===== config.mk =====
export PLATFORM = asap7
export DESIGN_NAME = multicycle_controller
export DESIGN_NICKNAME = d
export VERILOG_FILES = /design/src/rtl/multicycle_controller.sv
export SDC_FILE = /design/constraint.sdc
export NUM_CORES = 1
export LEC_CHECK = 0
export BUFFER_PORTS_ARGS = -buffer_cell BUFx2_ASAP7_75t_R
export CORE_ASPECT_RATIO = 0.7
export CORE_UTILIZATION = 38
export CORNER = BC
export CTS_BUF_LIST = BUFx8_ASAP7_75t_R
export CTS_CLUSTER_SIZE = 10
export DETAILED_ROUTE_END_ITERATION = 12
export PLACE_DENSITY = 0.7
export SLEW_MARGIN = 10
export SYNTH_ARGS = -nofsm -noshare
export SYNTH_HDL_FRONTEND = slang
export SYNTH_SLANG_ARGS = --single-unit

===== constraint.sdc =====
# times in ps, capacitances in fF
create_clock -name clk -period 305 [get_ports clk]
set_input_delay 61 -clock clk [delete_from_list [all_inputs] [get_ports clk]]
set_output_delay 61 -clock clk [all_outputs]
set_load 5 [all_outputs]

===== src/rtl/multicycle_controller.sv =====
// Multicycle control FSM for the ARM-subset core: sequences the shared ALU, memory
// port and immediate extender, holds the NZCV flag register and evaluates condition codes.
module multicycle_controller #(
  parameter bit MEM_WAIT_EN = 1'b1
) (
  input  logic        clk,
  input  logic        reset,
  input  logic [31:0] instr,
  input  logic [3:0]  alu_flags,
  input  logic        mem_ready,
  output logic        pc_write,
  output logic        adr_src,
  output logic        mem_write,
  output logic        ir_write,
  output logic        reg_write,
  output logic [1:0]  result_src,
  output logic        alu_src_a,
  output logic [1:0]  alu_src_b,
  output logic [1:0]  alu_control,
  output logic [1:0]  imm_src,
  output logic [1:0]  reg_src,
  output logic [3:0]  flags_q,
  output logic        illegal
);

  typedef enum logic [3:0] {
    S_FETCH  = 4'd0,
    S_DECODE = 4'd1,
    S_MEMADR = 4'd2,
    S_MEMRD  = 4'd3,
    S_MEMWB  = 4'd4,
    S_MEMWR  = 4'd5,
    S_EXECR  = 4'd6,
    S_EXECI  = 4'd7,
    S_ALUWB  = 4'd8,
    S_BRANCH = 4'd9
  } state_t;

  state_t      state_q, state_d;
  logic [3:0]  nzcv_q, nzcv_d;
  logic [1:0]  op;
  logic [5:0]  funct;
  logic [3:0]  rd;
  logic [3:0]  cond;
  logic        mem_rdy;
  logic        cond_ex;
  logic        dp_legal;
  logic        dp_cmp;
  logic [1:0]  dp_alu;
  logic        unused_instr_bits;

  // Condition-code evaluation against {N,Z,C,V}; the 1111 code never executes.
  function automatic logic cond_check(input logic [3:0] c, input logic [3:0] f);
    logic n, z, cf, v;
    n  = f[3];
    z  = f[2];
    cf = f[1];
    v  = f[0];
    case (c)
      4'b0000: cond_check = z;
      4'b0001: cond_check = !z;
      4'b0010: cond_check = cf;
      4'b0011: cond_check = !cf;
      4'b0100: cond_check = n;
      4'b0101: cond_check = !n;
      4'b0110: cond_check = v;
      4'b0111: cond_check = !v;
      4'b1000: cond_check = cf & !z;
      4'b1001: cond_check = !cf | z;
      4'b1010: cond_check = (n == v);
      4'b1011: cond_check = (n != v);
      4'b1100: cond_check = !z & (n == v);
      4'b1101: cond_check = z | (n != v);
      4'b1110: cond_check = 1'b1;
      default: cond_check = 1'b0;
    endcase
  endfunction

  assign op                = instr[27:26];
  assign funct             = instr[25:20];
  assign rd                = instr[15:12];
  assign cond              = instr[31:28];
  assign unused_instr_bits = ^{instr[19:16], instr[11:0]};
  assign mem_rdy           = MEM_WAIT_EN ? mem_ready : 1'b1;
  assign cond_ex           = cond_check(cond, nzcv_q);
  assign flags_q           = reset ? 4'b0000 : nzcv_q;

  // Data-processing command decode: ALU op, compare flag and legality.
  always_comb begin
    dp_alu   = 2'b00;
    dp_legal = 1'b1;
    dp_cmp   = 1'b0;
    case (funct[4:1])
      4'b0100: dp_alu = 2'b00;
      4'b0010: dp_alu = 2'b01;
      4'b0000: dp_alu = 2'b10;
      4'b1100: dp_alu = 2'b11;
      4'b1010: begin
        dp_alu = 2'b01;
        dp_cmp = 1'b1;
      end
      default: dp_legal = 1'b0;
    endcase
  end

  // Next-state, flag update and Moore control outputs; everything held at zero in reset.
  always_comb begin
    state_d     = state_q;
    nzcv_d      = nzcv_q;
    pc_write    = 1'b0;
    adr_src     = 1'b0;
    mem_write   = 1'b0;
    ir_write    = 1'b0;
    reg_write   = 1'b0;
    result_src  = 2'b00;
    alu_src_a   = 1'b0;
    alu_src_b   = 2'b00;
    alu_control = 2'b00;
    imm_src     = 2'b00;
    reg_src     = 2'b00;
    illegal     = 1'b0;
    if (reset) begin
      state_d = S_FETCH;
      nzcv_d  = 4'b0000;
    end else begin
      if (state_q != S_FETCH) begin
        imm_src = (op == 2'b11) ? 2'b00 : op;
      end else begin
        imm_src = 2'b00;
      end
      case (state_q)
        S_FETCH: begin
          alu_src_a  = 1'b1;
          alu_src_b  = 2'b10;
          result_src = 2'b10;
          ir_write   = mem_rdy;
          pc_write   = mem_rdy;
          if (mem_rdy) begin
            state_d = S_DECODE;
          end else begin
            state_d = S_FETCH;
          end
        end
        S_DECODE: begin
          alu_src_a  = 1'b1;
          alu_src_b  = 2'b10;
          result_src = 2'b10;
          reg_src    = {(op == 2'b01) & !funct[0], (op == 2'b10)};
          case (op)
            2'b00: begin
              if (!dp_legal) begin
                illegal = 1'b1;
                state_d = S_FETCH;
              end else if (funct[5]) begin
                state_d = S_EXECI;
              end else begin
                state_d = S_EXECR;
              end
            end
            2'b01:   state_d = S_MEMADR;
            2'b10:   state_d = S_BRANCH;
            default: begin
              illegal = 1'b1;
              state_d = S_FETCH;
            end
          endcase
        end
        S_MEMADR: begin
          alu_src_b = 2'b01;
          state_d   = funct[0] ? S_MEMRD : S_MEMWR;
        end
        S_MEMRD: begin
          adr_src = 1'b1;
          if (mem_rdy) begin
            state_d = S_MEMWB;
          end else begin
            state_d = S_MEMRD;
          end
        end
        S_MEMWR: begin
          adr_src   = 1'b1;
          mem_write = cond_ex & mem_rdy;
          if (mem_rdy) begin
            state_d = S_FETCH;
          end else begin
            state_d = S_MEMWR;
          end
        end
        S_MEMWB: begin
          result_src = 2'b01;
          if (cond_ex) begin
            pc_write  = (rd == 4'd15);
            reg_write = (rd != 4'd15);
          end else begin
            reg_write = 1'b0;
          end
          state_d = S_FETCH;
        end
        S_EXECR, S_EXECI: begin
          alu_src_b   = (state_q == S_EXECI) ? 2'b01 : 2'b00;
          alu_control = dp_alu;
          if (cond_ex & (funct[0] | dp_cmp)) begin
            nzcv_d = alu_flags;
          end else begin
            nzcv_d = nzcv_q;
          end
          state_d = S_ALUWB;
        end
        S_ALUWB: begin
          // compares only update flags, so they never reach a write enable
          if (cond_ex & !dp_cmp) begin
            pc_write  = (rd == 4'd15);
            reg_write = (rd != 4'd15);
          end else begin
            reg_write = 1'b0;
          end
          state_d = S_FETCH;
        end
        S_BRANCH: begin
          alu_src_b  = 2'b01;
          result_src = 2'b10;
          pc_write   = cond_ex;
          state_d    = S_FETCH;
        end
        default: state_d = S_FETCH;
      endcase
    end
  end

  // State and flag registers.
  always_ff @(posedge clk) begin
    if (reset) begin
      state_q <= S_FETCH;
      nzcv_q  <= 4'b0000;
    end else begin
      state_q <= state_d;
      nzcv_q  <= nzcv_d;
    end
  end

endmodule


# After elaboration in Yosys (flattened, before gate mapping)
# Index checks and enable logic that the tools add are counted.
[totals] regBits=8 input_bits=39 elab_cells=110
[op_classes] eq_ne=34 n_mux=45 bitwise_logic=9 n_reduce_logical=20
[ops] op="$eq A4 B4 Y1 const B" count=12
[ops] op="$eq A4 B3 Y1 const B" count=9
[ops] op="$pmux W4 S6" count=1
[ops] op="$mux W1" count=22
[ops] op="$eq A4 B2 Y1 const B" count=5
[ops] op="$mux W2" count=9
[ops] op="$pmux W1 S15" count=1
[ops] op="$logic_not A4 Y1" count=3
[ops] op="$mux W3" count=4
[ops] op="$pmux W2 S3" count=2
[ops] op="$pmux W4 S3" count=1
[ops] op="$reduce_or A2 Y1" count=6
[ops] op="$eq A4 B1 Y1 const B" count=2
[ops] op="$and A1 B1 Y1" count=6
[ops] op="$logic_not A1 Y1" count=6
[ops] op="$reduce_or A5 Y1" count=1
[ops] op="$eq A2 B2 Y1 const B" count=2
[ops] op="$mux W4" count=1
[ops] op="$ne A4 B4 Y1 const B" count=1
[ops] op="$pmux W1 S2" count=2
[ops] op="$pmux W1 S4" count=1
[ops] op="$pmux W2 S2" count=1
[ops] op="$reduce_bool A4 Y1" count=1
[ops] op="$or A1 B1 Y1" count=3
[ops] op="other kinds (6)" count=6

# Depth between registers and ports, before layout
# Gate-level depths: netlist of run 1.
[depth] ltp_word=7 mapped_depth=7 mapped_depth_nobuf=7

# Worst setup path before layout of run 1
# OpenSTA, ideal clock, no wires.
[synth_path] kind="input to output" startpoint="input port instr[29]" endpoint="output port pc_write" arrival_time_ps=201.9 t_required_ps=244.0 slack_ps=42.1 stages=7 cell_sequence="NAND2x1 -> OA211x2 -> OR3x1 -> OA21x2 -> XOR2x2 -> AO32x1 -> OA21x2"
[synth_via] elab_chain_len=6
[synth_rtl] element="from (decl)" line="8" text="input logic [31:0] instr,"
[synth_rtl] element="$eq A4 B4 Y1, or another cell as far along" line="59" text="case (c)"
[synth_rtl] element="$pmux W1 S15 (*)" line="59"
[synth_rtl] element="$and A1 B1 Y1" line="211" text="if (cond_ex & !dp_cmp) begin"
[synth_rtl] element="$mux W1" line="211"
[synth_rtl] element="$pmux W1 S4 (*)" line="131" text="case (state_q)"
[synth_rtl] element="$mux W1 (*)" line="122" text="if (reset) begin"
[synth_rtl] element="to (decl)" line="11" text="output logic pc_write,"
# Every way passes the cells marked *; elsewhere a longest branch is shown, timed or not.

# Worst setup path after layout of run 1
[layout_path] startpoint="register nzcv_q[0]" endpoint="output port pc_write"
[layout_via] elab_chain_len=7
[layout_rtl] element="from (decl)" line="40" text="logic [3:0] nzcv_q, nzcv_d;"
[layout_rtl] element="from (signal assigned)" line="237" text="nzcv_q <= nzcv_d;"
[layout_rtl] element="$ne A1 B1 Y1 or $eq A1 B1 Y1 (tied branches)"
[layout_rtl] element="$or A1 B1 Y1 or $and A1 B1 Y1 (tied branches)" line="73, 72"
[layout_rtl] element="$pmux W1 S15 (*)" line="59"
[layout_rtl] element="$and A1 B1 Y1" line="211"
[layout_rtl] element="$mux W1" line="211"
[layout_rtl] element="$pmux W1 S4 (*)" line="131"
[layout_rtl] element="$mux W1 (*)" line="122"
# Marked as above.

==> results of run 1 <==
[layout make-up]
| type | instances | area [sq um] | share of cell area (%) |
|---|---|---|---|
| Inverter | 18 | 0.787 | 4.25 |
| Sequential cell | 8 | 2.36 | 12.7 |
| Tap cell | 36 | 1.05 | 5.66 |
| Timing Repair Buffer | 51 | 3.85 | 20.8 |
| Multi-Input combinational cell | 97 | 9.96 | 53.7 |
| Clock buffer | 3 | 0.525 | 2.83 |
[registers in the layout, indices dropped and copies added (netlist names)]
name	cells
state_q	4
nzcv_q	4
[power by group]
group	leakage [nW]	total (mW)	internal, mW	switching (mW)
registers	1.41	0.0424	0.0413	0.00115
logic	10.7	0.0535	0.0250	0.0285
clock network	0.457	0.0598	0.0443	0.0155
total	12.6	0.156	0.111	0.0451
[Yosys cell counts]
master and count:
AND2x2 12, AND3x1 17, INVx1 18, AND2x4 1, OAI21x1 1, AOI211x1 6, NOR2x1 8, BUFx2 7
AO32x1 2, DFFHQNx1 8, OA211x2 3, OA21x2 12, XOR2x2 2, OR5x1 1, AO21x1 5, AND5x1 1
OR3x1 5, XNOR2x1 1, OR4x1 4, AO21x2 4, NAND2x1 5, AOI21x1 2, AND4x1 5
[cells by family after synthesis]
logic type / count (synthesis)
XOR/XNOR: 3
buffers and inverters: 25
flip-flops: 8
AO/OA/AOI/OAI: 35
AND/OR/NAND/NOR: 59
[worst reg2reg max path, stage by stage, from the launching register on]
cell and delay (ps):
DFFHQNx2 46, XNOR2x1 21, AND3x1 19, OA211x2 19, OA21x2 16, XOR2x2 29, BUFx3 20, AOI211x1 14
AO21x2 21
[metal layers]
layer	vias up	global-route usage (%)	part of all wire [%]
M6	0	0	0
M5	0	3.27	5.8
M1	552	-	-
M7	-	0	0
M3	106	11.6	41
M2	652	15.6	39
M4	22	3.12	14
[per-stage QoR]
stage               worst slack [ps]  power [mW]  instance area [sq um]
finish                          7.46       0.156                   18.5
CTS                             1.12       0.156                   18.3
global route                   0.990       0.160                   18.5
floorplan                       42.1      0.0799                   13.6
detailed placement              12.1      0.0965                   17.6
global placement                14.9      0.0959                   17.6
[timing repair]
| action | 4_1_cts | 5_1_grt |
|---|---|---|
| pin swaps | 0 | 1 |
| setup buffers | 1 | 3 |
| setup endpoints to repair | 1 | 1 |
| gates resized for setup | 2 | 1 |
[path summary, 6_finish.rpt]
path	startpoint	slack [ps]	to	cells after the start
worst max register to register	nzcv_q[0]	95	nzcv_q[3]	8
worst min register to register	nzcv_q[2]	61	nzcv_q[2]	2
worst max-delay path	nzcv_q[0]	7	pc_write	8
worst min-delay path	alu_flags[1]	58	nzcv_q[1]	3
==> summary.txt, run 1 <==
Outcome
  – Status: finished, final reports clean

Worst setup path
  – Top cell by count, worst path: OA21x2
  – CP Buf/Inv Count: 1
  – WP data required: between 200 and 250 ps
  – CP top delay family: compound AO/OA/AOI/OAI gates
  – Worst setup path class: flop to primary output
  – Crit path DAT: roughly 240 ps
  – Slowest cell on crit path: DFFHQNx2
  – Crit end category: primary output
  – Cells along the critical path: XNOR2x1, AND3x1, OA211x2, OA21x2, XOR2x2, AO32x1, OA21x2, BUFx3
  – CP max FO: 5
  – Max stage delay on crit path: between 40 and 50 ps
  – Startpoint Class: flop

Clocking
  – CTS H-tree depth: 1
  – Clk sinks: 8
  – Hold_buf cts: 0
  – TritonCTS clock tree: done
  – Total CTS buffers: 3
  – Clk slew on worst S/H paths: ~7.6 ps
  – Clk buf depth: 2
  – Insertion delay to the later sink of the worst-skew pair: about 31 ps
  – Clock root buffer: BUFx8

Cells and area
  – Non-Filler Instances: around 210
  – Fill cell count: between 200 and 250
  – Number of inserted diodes: 0
  – Commonest non-fill, non-tap cell in the layout: BUFx2
  – Nets: 218
  – Layout Utilization: 53.9%
  – Most frequent cells in the layout: BUFx2, INVx1, AND3x1, AND2x2, OA21x2
  – Layout area overhead: 36.4%
  – Share of cells above drive strength 1: just over 50%

Drt
  – M3 WL: around 140 um
  – Vias: 1332
  – Via density per instance: 6.25
  – DRT antenna net count: 0
  – Initial DRC count: 45
  – WL/cell: 1.62 um
  – Post-route DRC violation count: 0
  – WL M2: ~140 um
  – M4 routed WL: between 40 and 50 um
  – TritonRoute pass-1 iters: 3
  – WL final: approximately 350 um

Logic synthesis
  – Syn Area/Cell: ~0.10 sq um
  – Cell taking the most area after synthesis: DFFHQNx1
  – Top-area cell type share of the netlist area: about 17%
  – FF+latch count, synth: 8
  – Largest cells by area after synthesis: DFFHQNx1, AND3x1, OA21x2
  – Main combinational cell family by area after synthesis: simple AND/OR/NAND/NOR gates
  – Sequential share of the synthesized area: approximately 17%
  – Post-Syn Instances: 130
  – Complex-gate fraction of the synthesized area: ~30%
  – Post-synthesis simple-gate area fraction: between 30% and 40%
  – Yosys cell types: 23
  – Syn. warnings: 1
  – Post-synthesis xor/xnor area fraction: roughly 3.6%
  – Synth Cell Area: around 14 sq um
  – Syn_nets: around 170
  – Adder-cell share of the synthesized area: 0%

STA
  – Fmax: 3360 MHz
  – Endpoints failing hold: 0
  – Max-slew headroom: between 70% and 80%
  – Final period demand of the worst path: 298 ps
  – Final setup viols: 0
  – Final worst path period share: about 98%
  – WHS: a little under 60 ps
  – Fin Clk Skew: ~0.48 ps
  – Slew @ Worst Pin: 66.9 ps
  – Setup tns final: 0 ps
  – RSZ-0062 raised after global routing: false
  – Slew Viols, Final: 0

Floorplan
  – IO Count: 60
  – Num rows: 18
  – Initial core utilization: 39.5%
  – Die area: 64.1 sq um
  – Core Box Area: 34.4 sq um
  – Die Ht: about 7.0 um
  – Horiz. Die Dim: between 9 and 10 um

Global route
  – First-pass GRT wire length: between 500 and 600 um
  – Vias in the first global route: 1281
  – Largest net degree at the start of global routing: 15
  – GRT overflow: 0
  – Total routing usage reported by global routing: under 10%

Place
  – DP Cell Count: 206
  – HPWL Detailed: between 200 and 300 um
  – GP Congestion: around 0.51
  – IO buf count: 43

Power
  – Largest vdd supply drop: roughly 2300 uV
  – PwrDens: 8400 nW/um^2
  – P_leak: roughly 13 nW

Run
  – # Max-Cap Violations: 0

Hold path
  – Hold WC Path Type: input pin to flop
Note: power is estimated with default switching activity, not from simulation.
==> run 2: changes to the inputs <==
==> constraint.sdc (replaced) <==
# times in ps, capacitances in fF
create_clock -name clk -period 340 [get_ports clk]
set_input_delay 68 -clock clk [delete_from_list [all_inputs] [get_ports clk]]
set_output_delay 68 -clock clk [all_outputs]
set_load 5 [all_outputs]
==> run 2 against run 1 <==
  * Hold slack improved by 1.9 ps
  * Combinational power is 17% lower
  * Highest routed layer unchanged
  * Register-to-register slack improved by 39 ps
  * Critical path type unchanged
  * Global-route usage shrank 0.28 points
  * Sequential share of layout area is 0.37 points higher
==> summary.txt, run 2 (synthesis gave the netlist of run 1 again) <==
Hold path
  – Endpoint, Worst Hold: nzcv_q[1]
  – Hold_sp: nzcv_q[1]
  – Hold WC Path Type: flop to flop
  – Worst hold stages: 2 (-1)

Power
  – Largest vdd supply drop: 1930 uV (-16%)
  – Total Power: 0.138 mW (-12%)
  – P_leak: 11.5 nW (-8.9%)
  – PwrDens: 7740 nW/um^2 (-7.9%)

Cells and area
  – Most frequent cells in the layout: BUFx2, INVx1, AND3x1, AND2x2, OA21x2
  – Share of cells above drive strength 1: 47.3% (-3.5 points)
  – Fill cell count: 206 (+0.49%)
  – Nets: 210 (-3.7%)
  – Number of inserted diodes: 0 (unchanged)
  – Commonest non-fill, non-tap cell in the layout: BUFx2
  – Largest regs: nzcv_q (4), state_q (4)
  – Layout area overhead: 30.9%

Run
  – # Max-Cap Violations: 0 (unchanged)

Floorplan
  – IO Count: 60 (unchanged)
  – Die area: 64.1 sq um (unchanged)
  – Horiz. Die Dim: 9.15 um (unchanged)
  – Core Box Area: 34.4 sq um (unchanged)
  – Num rows: 18 (unchanged)
  – Initial core utilization: 39.5% (unchanged)
  – Die Ht: 7.00 um (unchanged)

STA
  – Endpoints failing hold: 0 (unchanged)
  – WHS: 60.0 ps (+1.95 ps)
  – Final worst path period share: between 90% and 100%
  – Fmax: 3100 MHz
  – Final period demand of the worst path: between 300 and 400 ps
  – Max-slew headroom: 78.5% (-0.59 points)
  – RSZ-0062 raised after global routing: false
  – Setup tns final: 0 ps (unchanged)
  – Final setup viols: 0 (unchanged)
  – Slew @ Worst Pin: 68.8 ps (+1.90 ps)
  – Fin Clk Skew: 0.392 ps (-0.0916 ps)
  – Final WS setup: 17.8 ps (+10.3 ps)
  – Slew Viols, Final: 0 (unchanged)

Global route
  – First-pass GRT wire length: 552 um (-3.0%)
  – Vias in the first global route: 1297 (+1.2%)
  – GRT overflow: 0 (unchanged)
  – Total routing usage reported by global routing: 6.52% (-0.28 points)
  – Largest net degree at the start of global routing: 16 (+1)

Clocking
  – Clock root buffer: BUFx8
  – Post-CTS sizing: 0 (-2)
  – Clk buf depth: 2 (unchanged)
  – Clk sinks: 8 (unchanged)
  – CTS H-tree depth: 1 (unchanged)
  – Hold_buf cts: 0 (unchanged)
  – Post-CTS setup buffers: 0 (-1)
  – TritonCTS clock tree: done
  – Total CTS buffers: 3 (unchanged)
  – Clk slew on worst S/H paths: 8 ps (about the same)
  – Insertion delay to the later sink of the worst-skew pair: 31 ps (about the same)

Drt
  – WL final: 332 um (-3.8%)
  – Post-route DRC violation count: 0 (unchanged)
  – WL/cell: 1.62 um (about the same)
  – Vias: 1318 (-1.1%)
  – DRT antenna net count: 0 (unchanged)
  – TritonRoute pass-1 iters: 2 (-1)
  – WL M2: 129 um (-4.4%)
  – M4 routed WL: 49 um (+4.3%)
  – Via density per instance: 6.43 (+2.8%)
  – Initial DRC count: 53 (+18%)
  – M3 WL: 136 um (-3.5%)

Worst setup path
  – R2R Path End: nzcv_q[3]
  – R2R Setup Slk: 134 ps (+39 ps)
  – Max stage delay on crit path: 50 ps (+4 ps)
  – CP max FO: 9 (+4)
  – CP Buf/Inv Count: 1 (unchanged)
  – Crit path DAT: 254 ps (+18 ps)
  – Top cell by count, worst path: OA21x2
  – CP top delay family: compound AO/OA/AOI/OAI gates
  – Crit end category: primary output
  – Worst setup path class: flop to primary output
  – Startpoint Class: flop
  – WP data required: 272 ps (+28 ps)
  – Cells along the critical path: XNOR2x1, AND3x1, OA211x2, OA21x2, XOR2x2, AO32x1, OA21x2, BUFx2
  – R2r worst-path depth: 7 (-1)
  – R2r startpoint: nzcv_q[0]
  – Crit path from: nzcv_q[0]
  – Slowest cell on crit path: DFFHQNx1

Place
  – GP Congestion: 0.513 (-0.47%)
  – IO buf count: 43 (unchanged)
  – HPWL Detailed: 275 um (-2.2%)
  – Pre-CTS setup slack: 25.3 ps (+13.2 ps)

Outcome
  – Status: finished, final reports clean
[run 2: area by class of cell]
type,count,area (sq um),share of cell area [%]
clock buffer,3,0.525,2.95
inverter,18,0.787,4.43
multi-input combinational,97,9.96,56.0
sequential,8,2.33,13.1
tap,36,1.05,5.90
timing repair buffer,43,3.13,17.6
[run 2: worst register-to-register path: stages (launching register included)]
cell	delay, ps
DFFHQNx1	50
XNOR2x1	25
AND3x1	15
OA211x2	21
OA21x2	17
XOR2x2	35
AND2x4	20
AO21x2	15
[run 2: worst max-delay path by stage]
stage	to	depth (start not counted)
floorplan	pc_write	7
global placement	pc_write	9
detailed placement	pc_write	9
CTS	pc_write	8
global route	pc_write	8
finish	pc_write	8
[run 2: layer usage]
metal / vias up / track usage (%) / part of all wire (%)
M4: 26 / 3.18 / 15
M6: 0 / 0 / 0
M5: 0 / 2.99 / 5.1
M3: 114 / 11.1 / 41
M2: 643 / 14.8 / 39
M7: - / 0 / 0
M1: 535 / - / -
[run 2: report_power, final]
group / total, mW / internal, mW / switching, mW
logic: 0.0443 / 0.0206 / 0.0237
registers: 0.0394 / 0.0370 / 0.00236
clock network: 0.0540 / 0.0398 / 0.0143
[run 2: metrics by stage]
| stage | util, % | instance area (sq um) | instances |
|---|---|---|---|
| detailed placement | 50.2 | 17.3 | 202 |
| finish | 51.7 | 17.8 | 205 |
| global route | 51.7 | 17.8 | 205 |
| CTS | 51.7 | 17.8 | 205 |
| global placement | 50.2 | 17.3 | 202 |
| floorplan | - | 13.6 | 130 |
==> run 3: changes to the inputs <==
--- a/config.mk
+++ b/config.mk
@@ -12,7 +12,7 @@
 export CTS_BUF_LIST = BUFx8_ASAP7_75t_R
 export CTS_CLUSTER_SIZE = 10
 export DETAILED_ROUTE_END_ITERATION = 12
-export PLACE_DENSITY = 0.7
+export PLACE_DENSITY = 0.69
 export SLEW_MARGIN = 10
 export SYNTH_ARGS = -nofsm -noshare
 export SYNTH_HDL_FRONTEND = slang
==> run 3 against run 2 <==
  * Clock power fell by 2%
  * Critical path type unchanged
  * Sequential share of layout area is 0.13 points lower
  * Global-route usage about the same
  * First-iteration DRC count shrank 70%
  * Critical path depth did not move
  * Register-to-register slack about the same
  * Wire length decreased by 1.5%
  * Cell count is 0.98% higher
  * Clock skew about the same
  * Critical endpoint unchanged
==> summary.txt, run 3 (synthesis gave the netlist of run 1 again) <==
Outcome
  – Status: finished, final reports clean

Worst setup path
  – Crit end category: primary output
  – Worst setup path class: flop to primary output
  – WP data required: 272 ps (about the same)
  – Crit path from: nzcv_q[0]
  – Crit path DAT: 255 ps (about the same)
  – Startpoint Class: flop
  – CP max FO: 9 (unchanged)
  – R2r startpoint: nzcv_q[0]

Floorplan
  – Initial core utilization: 39.5% (unchanged)
  – Num rows: 18 (unchanged)
  – Core Box Area: 34.4 sq um (unchanged)
  – Horiz. Die Dim: 9.15 um (unchanged)
  – IO Count: 60 (unchanged)
  – Die area: 64.1 sq um (unchanged)
  – Die Ht: 7.00 um (unchanged)

Clocking
  – Post-CTS sizing: 0 (unchanged)
  – Post-CTS setup buffers: 0 (unchanged)
  – Total CTS buffers: 3 (unchanged)
  – Clk sinks: 8 (unchanged)
  – Insertion delay to the later sink of the worst-skew pair: 31 ps (about the same)
  – Clk slew on worst S/H paths: 8 ps (about the same)
  – CTS H-tree depth: 1 (unchanged)
  – Hold_buf cts: 0 (unchanged)
  – Clock root buffer: BUFx8
  – Clk buf depth: 2 (unchanged)
  – TritonCTS clock tree: done

Drt
  – Via density per instance: 6.36 (-1.1%)
  – TritonRoute pass-1 iters: 4 (+2)
  – Vias: 1316 (-0.15%)
  – DRT antenna net count: 0 (unchanged)
  – WL final: 327 um (-1.5%)
  – Initial DRC count: 16 (-70%)
  – WL M2: 129 um (unchanged)
  – M3 WL: 141 um (+3.7%)
  – Post-route DRC violation count: 0 (unchanged)
  – M4 routed WL: 41 um (-16%)
  – WL/cell: 1.58 um (-2.5%)

Global route
  – GRT overflow: 0 (unchanged)
  – Total routing usage reported by global routing: 6.53% (+0.014 points)
  – First-pass GRT wire length: 559 um (+1.3%)
  – Largest net degree at the start of global routing: 15 (-1)
  – Vias in the first global route: 1346 (+3.8%)

STA
  – Final setup viols: 0 (unchanged)
  – Fmax: 3100 MHz (-0.17%)
  – Setup tns final: 0 ps (unchanged)
  – Final period demand of the worst path: 323 ps (+0.537 ps)
  – Max-slew headroom: 80.5% (+2.0 points)
  – Slew @ Worst Pin: 62.4 ps (-6.35 ps)
  – Final worst path period share: 94.9% (+0.16 points)
  – Slew Viols, Final: 0 (unchanged)
  – RSZ-0062 raised after global routing: false
  – WHS: 60.4 ps (+0.315 ps)
  – Fin Clk Skew: 0.393 ps (+0.00170 ps)
  – Endpoints failing hold: 0 (unchanged)

Cells and area
  – Largest regs: nzcv_q (4), state_q (4)
  – Most frequent cells in the layout: BUFx2, INVx1, AND3x1, AND2x2, OA21x2
  – Number of inserted diodes: 0 (unchanged)
  – Layout area overhead: 32.2%
  – Layout Utilization: 52.2% (+0.51 points)
  – Commonest non-fill, non-tap cell in the layout: BUFx2
  – Share of cells above drive strength 1: 48.0% (+0.62 points)
  – Nets: 212 (+0.95%)

Run
  – # Max-Cap Violations: 0 (unchanged)

Hold path
  – Hold WC Path Type: flop to flop
  – Hold_sp: nzcv_q[1]

Power
  – Largest vdd supply drop: 2430 uV (+26%)
  – P_leak: 11.7 nW (+1.9%)
  – PwrDens: 7620 nW/um^2 (-1.6%)

Place
  – IO buf count: 43 (unchanged)
  – HPWL Detailed: 272 um (-0.80%)
  – GP Congestion: 0.507 (-1.0%)
## run 3: cell count changes in the layout (fill, tap and decap cells not counted), sizes merged
| cell | change |
|---|---|
| BUF | +2 |
## run 3: cell type report
type,count,area [sq um]
Inverter,18,0.787
Tap cell,36,1.05
Multi-Input combinational cell,97,9.96
Fill cell,207,16.4
Timing Repair Buffer,45,3.31
Sequential cell,8,2.33
Clock buffer,3,0.525
## run 3: power breakdown
group / internal (mW) / switching, mW / leakage [nW]
logic: 0.0210 / 0.0240 / 9.91
clock network: 0.0397 / 0.0130 / 0.457
registers: 0.0370 / 0.00206 / 1.31
total: 0.0977 / 0.0391 / 11.7
## run 3: final timing paths
kind	endpoint	slack, ps	cells past startpoint
worst max-delay path	pc_write	17	8
worst min-delay path	nzcv_q[1]	60	2
worst max register to register	nzcv_q[1]	133	7
worst min register to register	nzcv_q[1]	60	2
## run 3: per-stage QoR
stage,setup WS (ps),area (sq um),power (mW),std cells
after floorplan,63.1,13.6,0.0717,130
after global placement,26.4,17.4,0.0845,204
after detailed placement,26.1,17.4,0.0849,204
after CTS,16.9,18.0,0.137,207
after global routing,10.6,18.0,0.141,207
final,17.3,18.0,0.137,207
## run 3: layer usage
layer	GRT usage, %	up-vias	share of wire (%)
M1	-	539	-
M7	0	-	0
M4	3.93	24	13
M5	1.97	0	4.6
M2	14.0	669	39
M3	12.1	84	43
M6	0	0	0
## run 3: critical path: stages, from the launching register on
cell and delay [ps]:
DFFHQNx1 50, XNOR2x1 24, AND3x1 15, OA211x2 21, OA21x2 17, XOR2x2 29, AO32x1 27, OA21x2 17
BUFx2 19
